## src/rtl/dct_pkg.sv

```systemverilog
// Shared constants and datapath types for the 8-point DCT/IDCT blocks.
// ACC_WIDTH holds any 16-bit-input butterfly result, so nothing can wrap before the final clip.
package dct_pkg;

    localparam int OUT_WIDTH = 16;
    localparam int ACC_WIDTH = 2*OUT_WIDTH + 1;

    typedef logic signed [ACC_WIDTH-1:0] acc_t;

    localparam acc_t C64 = acc_t'(64);
    localparam acc_t C83 = acc_t'(83);
    localparam acc_t C36 = acc_t'(36);
    localparam acc_t C89 = acc_t'(89);
    localparam acc_t C75 = acc_t'(75);
    localparam acc_t C50 = acc_t'(50);
    localparam acc_t C18 = acc_t'(18);

    typedef struct packed {
        acc_t o0;
        acc_t o1;
        acc_t o2;
        acc_t o3;
    } idct_odd_struct;

    typedef struct packed {
        acc_t ee0;
        acc_t ee1;
        acc_t eo0;
        acc_t eo1;
    } idct_even_struct;

endpackage

```

## src/rtl/idct8_odd_mac.sv

```systemverilog
// Odd half of the 8-point inverse butterfly: 4x4 constant multiply of c1, c3, c5 and c7.
module idct8_odd_mac
    import dct_pkg::*;
#(
    parameter int IN_WIDTH = 16
) (
    input  logic signed [IN_WIDTH-1:0] c1_i,
    input  logic signed [IN_WIDTH-1:0] c3_i,
    input  logic signed [IN_WIDTH-1:0] c5_i,
    input  logic signed [IN_WIDTH-1:0] c7_i,
    output idct_odd_struct             odd_o
);

    acc_t x1, x3, x5, x7;

    always_comb begin
        x1 = acc_t'(c1_i);
        x3 = acc_t'(c3_i);
        x5 = acc_t'(c5_i);
        x7 = acc_t'(c7_i);
        odd_o.o0 = C89*x1 + C75*x3 + C50*x5 + C18*x7;
        odd_o.o1 = C75*x1 - C18*x3 - C89*x5 - C50*x7;
        odd_o.o2 = C50*x1 - C89*x3 + C18*x5 + C75*x7;
        odd_o.o3 = C18*x1 - C50*x3 + C75*x5 - C89*x7;
    end

endmodule

```

## src/rtl/idct8_1d_pipe.sv

```systemverilog
// 1-D 8-point inverse integer DCT, three register stages behind a single global stall enable.
// S1: constant products, S2: butterfly recombination, S3: round, shift and saturate.
module idct8_1d_pipe #(
    parameter int IN_WIDTH  = 16,
    parameter int OUT_WIDTH = dct_pkg::OUT_WIDTH,
    parameter int SHIFT     = 7
) (
    input  logic                   clk,
    input  logic                   rst_n,
    input  logic                   in_valid,
    output logic                   in_ready,
    input  logic [8*IN_WIDTH-1:0]  in_coef,
    output logic                   out_valid,
    input  logic                   out_ready,
    output logic [8*OUT_WIDTH-1:0] out_samp
);
    import dct_pkg::*;

    localparam acc_t RND  = acc_t'(1) <<< (SHIFT-1);
    localparam acc_t MAXV = acc_t'(2**(OUT_WIDTH-1) - 1);
    localparam acc_t MINV = -MAXV - acc_t'(1);

    logic                    adv;
    logic [2:0]              vld_q;
    logic signed [IN_WIDTH-1:0] c [8];
    idct_odd_struct          odd_d, odd_q;
    idct_even_struct         even_d, even_q;
    acc_t                    e [4];
    acc_t                    o [4];
    acc_t                    y_d [8];
    acc_t                    y_q [8];
    acc_t                    r [8];
    logic [8*OUT_WIDTH-1:0]  samp_d, samp_q;

    // The whole pipe moves as one; a stalled output freezes every stage.
    assign adv       = !vld_q[2] || out_ready;
    assign in_ready  = adv;
    assign out_valid = vld_q[2];
    assign out_samp  = samp_q;

    always_comb begin
        for (int k = 0; k < 8; k++) c[k] = in_coef[k*IN_WIDTH +: IN_WIDTH];
    end

    idct8_odd_mac #(.IN_WIDTH(IN_WIDTH)) u_odd (
        .c1_i  (c[1]),
        .c3_i  (c[3]),
        .c5_i  (c[5]),
        .c7_i  (c[7]),
        .odd_o (odd_d)
    );

    always_comb begin
        even_d.ee0 = C64 * (acc_t'(c[0]) + acc_t'(c[4]));
        even_d.ee1 = C64 * (acc_t'(c[0]) - acc_t'(c[4]));
        even_d.eo0 = C83*acc_t'(c[2]) + C36*acc_t'(c[6]);
        even_d.eo1 = C36*acc_t'(c[2]) - C83*acc_t'(c[6]);
    end

    always_comb begin
        e[0] = even_q.ee0 + even_q.eo0;
        e[1] = even_q.ee1 + even_q.eo1;
        e[2] = even_q.ee1 - even_q.eo1;
        e[3] = even_q.ee0 - even_q.eo0;
        o[0] = odd_q.o0;
        o[1] = odd_q.o1;
        o[2] = odd_q.o2;
        o[3] = odd_q.o3;
        for (int k = 0; k < 4; k++) begin
            y_d[k]   = e[k] + o[k];
            y_d[7-k] = e[k] - o[k];
        end
    end

    // Arithmetic shift floors toward -inf, so adding half an LSB first gives round-half-up.
    always_comb begin
        samp_d = '0;
        for (int n = 0; n < 8; n++) begin
            r[n] = (y_q[n] + RND) >>> SHIFT;
            if (r[n] > MAXV)      r[n] = MAXV;
            else if (r[n] < MINV) r[n] = MINV;
            samp_d[n*OUT_WIDTH +: OUT_WIDTH] = r[n][OUT_WIDTH-1:0];
        end
    end

    always_ff @(posedge clk or negedge rst_n) begin
        if (!rst_n) begin
            vld_q  <= '0;
            odd_q  <= '0;
            even_q <= '0;
            samp_q <= '0;
            for (int n = 0; n < 8; n++) y_q[n] <= '0;
        end else if (adv) begin
            vld_q  <= {vld_q[1:0], in_valid};
            odd_q  <= odd_d;
            even_q <= even_d;
            samp_q <= samp_d;
            for (int n = 0; n < 8; n++) y_q[n] <= y_d[n];
        end
    end

endmodule

```

## config.mk

```make
export PLATFORM = ihp-sg13g2
export DESIGN_NAME = idct8_1d_pipe
export DESIGN_NICKNAME = d
export VERILOG_FILES = /design/src/rtl/dct_pkg.sv /design/src/rtl/idct8_odd_mac.sv /design/src/rtl/idct8_1d_pipe.sv
export SDC_FILE = /design/constraint.sdc
export NUM_CORES = 2
export LEC_CHECK = 0
export BUFFER_PORTS_ARGS = -buffer_cell sg13g2_buf_4
export CORE_ASPECT_RATIO = 1.25
export CORE_MARGIN = 20
export CORE_UTILIZATION = 60
export CTS_CLUSTER_SIZE = 8
export DETAILED_ROUTE_END_ITERATION = 8
export PLACE_DENSITY = 0.8
export SETUP_SLACK_MARGIN = 0.5
export SLEW_MARGIN = 20
export SYNTH_ARGS = -nofsm -noshare
export SYNTH_HDL_FRONTEND = slang
export SYNTH_SLANG_ARGS = --single-unit
export TNS_END_PERCENT = 10
```

## constraint.sdc

```tcl
create_clock -name clk -period 4.35 [get_ports clk]
set_input_delay 0.435 -clock clk [delete_from_list [all_inputs] [get_ports clk]]
set_output_delay 0.435 -clock clk [all_outputs]
set_load 0.03 [all_outputs]
```

==> metrics <==
CP Data Arrival Time=4.92 ns; Die H=581 um; Critical Path Slowest Stage Cell=xnor2_1; H-tree levels=4; commonest register cell after synthesis=dfrbpq_1; CTS tree=built; max_cap viols=0; worst hold-check slack=0.285 ns; routed len/inst=27.8 um; Final Util=69.8%; critical path fanouts, max=7; Max clock buf depth=3; CP Launch Type=input pin; fin crit period=4.72 ns; slew of the pin with the lowest slew margin=0.519 ns; pins over their fanout limit=1; simple-gate area share of the yosys netlist=25.4%; WS Path Type=in2reg; period utilization=109%; Setup Skew=approximately 0.018 ns; Hold Startpoint=out_samp[109]; I/O pin cnt=262; worst endpoint required time=4.55 ns; DRT antenna net count=0; commonest non-fill, non-tap cell in the layout=buf_1; Hold Path Cell Cnt=2; Net Count, Synth=approximately 12000; Cell Rows=142; Setup WS post-layout=-0.370 ns; Initial Utilization=60.5%; ranking of synthesized cells by area=dfrbpq_1, xnor2_1, o21ai_1; Max Clk Rate=between 200 and 250 MHz; Hold Path Sink=out_samp[109]; Hold/Removal Path Class=reg2reg; failing checks=fanout limit, setup timing; # Taps=0; critical path endpoint category=register; Final Max Slew Viols=0; drt drc=0; post-DP HPWL=320000 um; layout cell share with drive strength beyond 1=8.50%; post-synthesis sequential element count=522; die area=275000 um^2; RR Endpoint=y_q[160]; syn avg cell area=11.5 um^2; Buffers on Ports=261; largest net degree at the start of global routing=17; Core Box Area=232000 um^2; worst reg2reg setup slack=~0.070 ns; die width=473 um; Post-layout nets=about 14000; final hold violation count=0; sequential-to-total area share from yosys stat=18.2%; Max transition margin=79.3%; CTS clk-pin slew, worst paths=~0.030 ns; Initial DRC Count=9509; vias in the first global route=a little over 80000; status=complete, but fails checks; Largest stage delay, worst path=0.40 ns; DP Area=152000 um^2; first-pass GRT wire length=573000 um; Unique masters post-synth=41; Cells after Synth=12200; gpl congestion=0.597; Worst Reg-to-Reg Cells=32; Design Area, Final=162000 um^2; GRT Overall Usage=17.2%; CTS root buf=buf_16; via/cell ratio=~6.8; largest family of logic cells by synthesized area=simple AND/OR/NAND/NOR gates; area delta synth->final=15.2%; RSZ-0062 raised after global routing=true; First-pass DRT Iterations=5; mux share of post-synthesis cell area=around 2%; most frequent cells in the layout=buf_1, xnor2_1, o21ai_1; CTS buffer count=83; # diodes=0; global route overflow=0; xor and xnor area share after synthesis=19.6%; cell mode on critical path=buf_1; Syn. warnings=1; Post-Syn Area=between 100000 and 150000 um^2; top cell type by total area after synthesis=dfrbpq_1; Worst-Skew Late Latency=between 0.3 and 0.4 ns; Post-Place Worst Slack=-0.480 ns; clk sink count=522; final setup fails=18; compound-cell area share of the yosys netlist=22.2%; Hold-fix buffers, CTS=0; Layout fillers=between 10000 and 15000; Yosys top cell area share=18.2%; number of antenna violations at the first check in global routing=0; total number of vias=95500; Worst R2R Start=even_q[33]; WL final=393000 um
## how the worst max path moves through the flow
stage               cells past startpoint  slack [ns]         start  endpoint
floorplan                              35       -0.03  in_coef[114]     o[31]
finish                                 45       -0.37   in_coef[49]     o[40]
CTS                                    33        0.14   in_coef[85]     o[31]
global placement                       31       -0.42   in_coef[82]     o[31]
global route                           42       -0.43   in_coef[49]     o[40]
detailed placement                     31       -0.48   in_coef[83]     o[20]
## cells by family after synthesis
| logic type | count (synthesis) |
|---|---|
| compound gates | 3139 |
| xor+xnor | 1902 |
| buf+inv | 2216 |
| flops | 522 |
| mux | 157 |
| simple gates | 4301 |
## sequential cells by signal, indices dropped and copies added (netlist names)
register	flops
y_q	216
vld_q	3
o	96
even_q	79
out_samp	128
## layer usage
layer,up-vias,GRT usage [%],routed length [um]
Metal2,42600,44.1,178000
Metal4,172,4.68,69700
Metal3,8251,22.7,144000
Metal1,44400,-,-
Metal5,-,0.0160,975
## area by class of cell
| cell class | count | area (um^2) | area share (%) |
|---|---|---|---|
| inverters | 519 | 2850 | 1.76 |
| flip-flops and latches | 522 | 25600 | 15.8 |
| repair buffers | 3497 | 30600 | 18.9 |
| clock buffers | 98 | 4450 | 2.74 |
| multi-input cells | 9499 | 98500 | 60.8 |
## critical path: cells and delay by family
kind            cells  cell delay, ns
simple gates        6            0.80
xor+xnor            2            0.55
compound gates      2            0.20
mux                 2            0.36
buf+inv            33            2.54
## cells in the mapped netlist, types with 199 or more instances
cell and n:
xor2_1 505, nor3_1 302, nor2_1 1256, nand3_1 370, nand2_1 1195, a21o_1 229, a221oi_1 256, xnor2_1 1397
a21oi_1 1011, nor2b_1 217, buf_2 255, o21ai_1 1386, and2_1 199, inv_1 511, a22oi_1 247, dfrbpq_1 522
buf_1 1265, nand2b_1 255
## through the flow
step | setup TNS [ns] | instances
detailed placement | -8.50 | 13600
global placement | -4.19 | 13600
global route | -11.04 | 14100
finish | -1.83 | 14100
floorplan | -0.0273 | 12200
CTS | 0 | 13900
## timing repair
item / in CTS / in global routing
setup buffers: 214 / 201
resized for setup: 112 / 288
endpoints found under the setup margin: 121 / 160
hold endpoints to repair: 0 / 0
pin swaps: 177 / 405
Power is not shown: default switching activity piles up to over one toggle a cycle in this logic, so the estimate is an artifact.
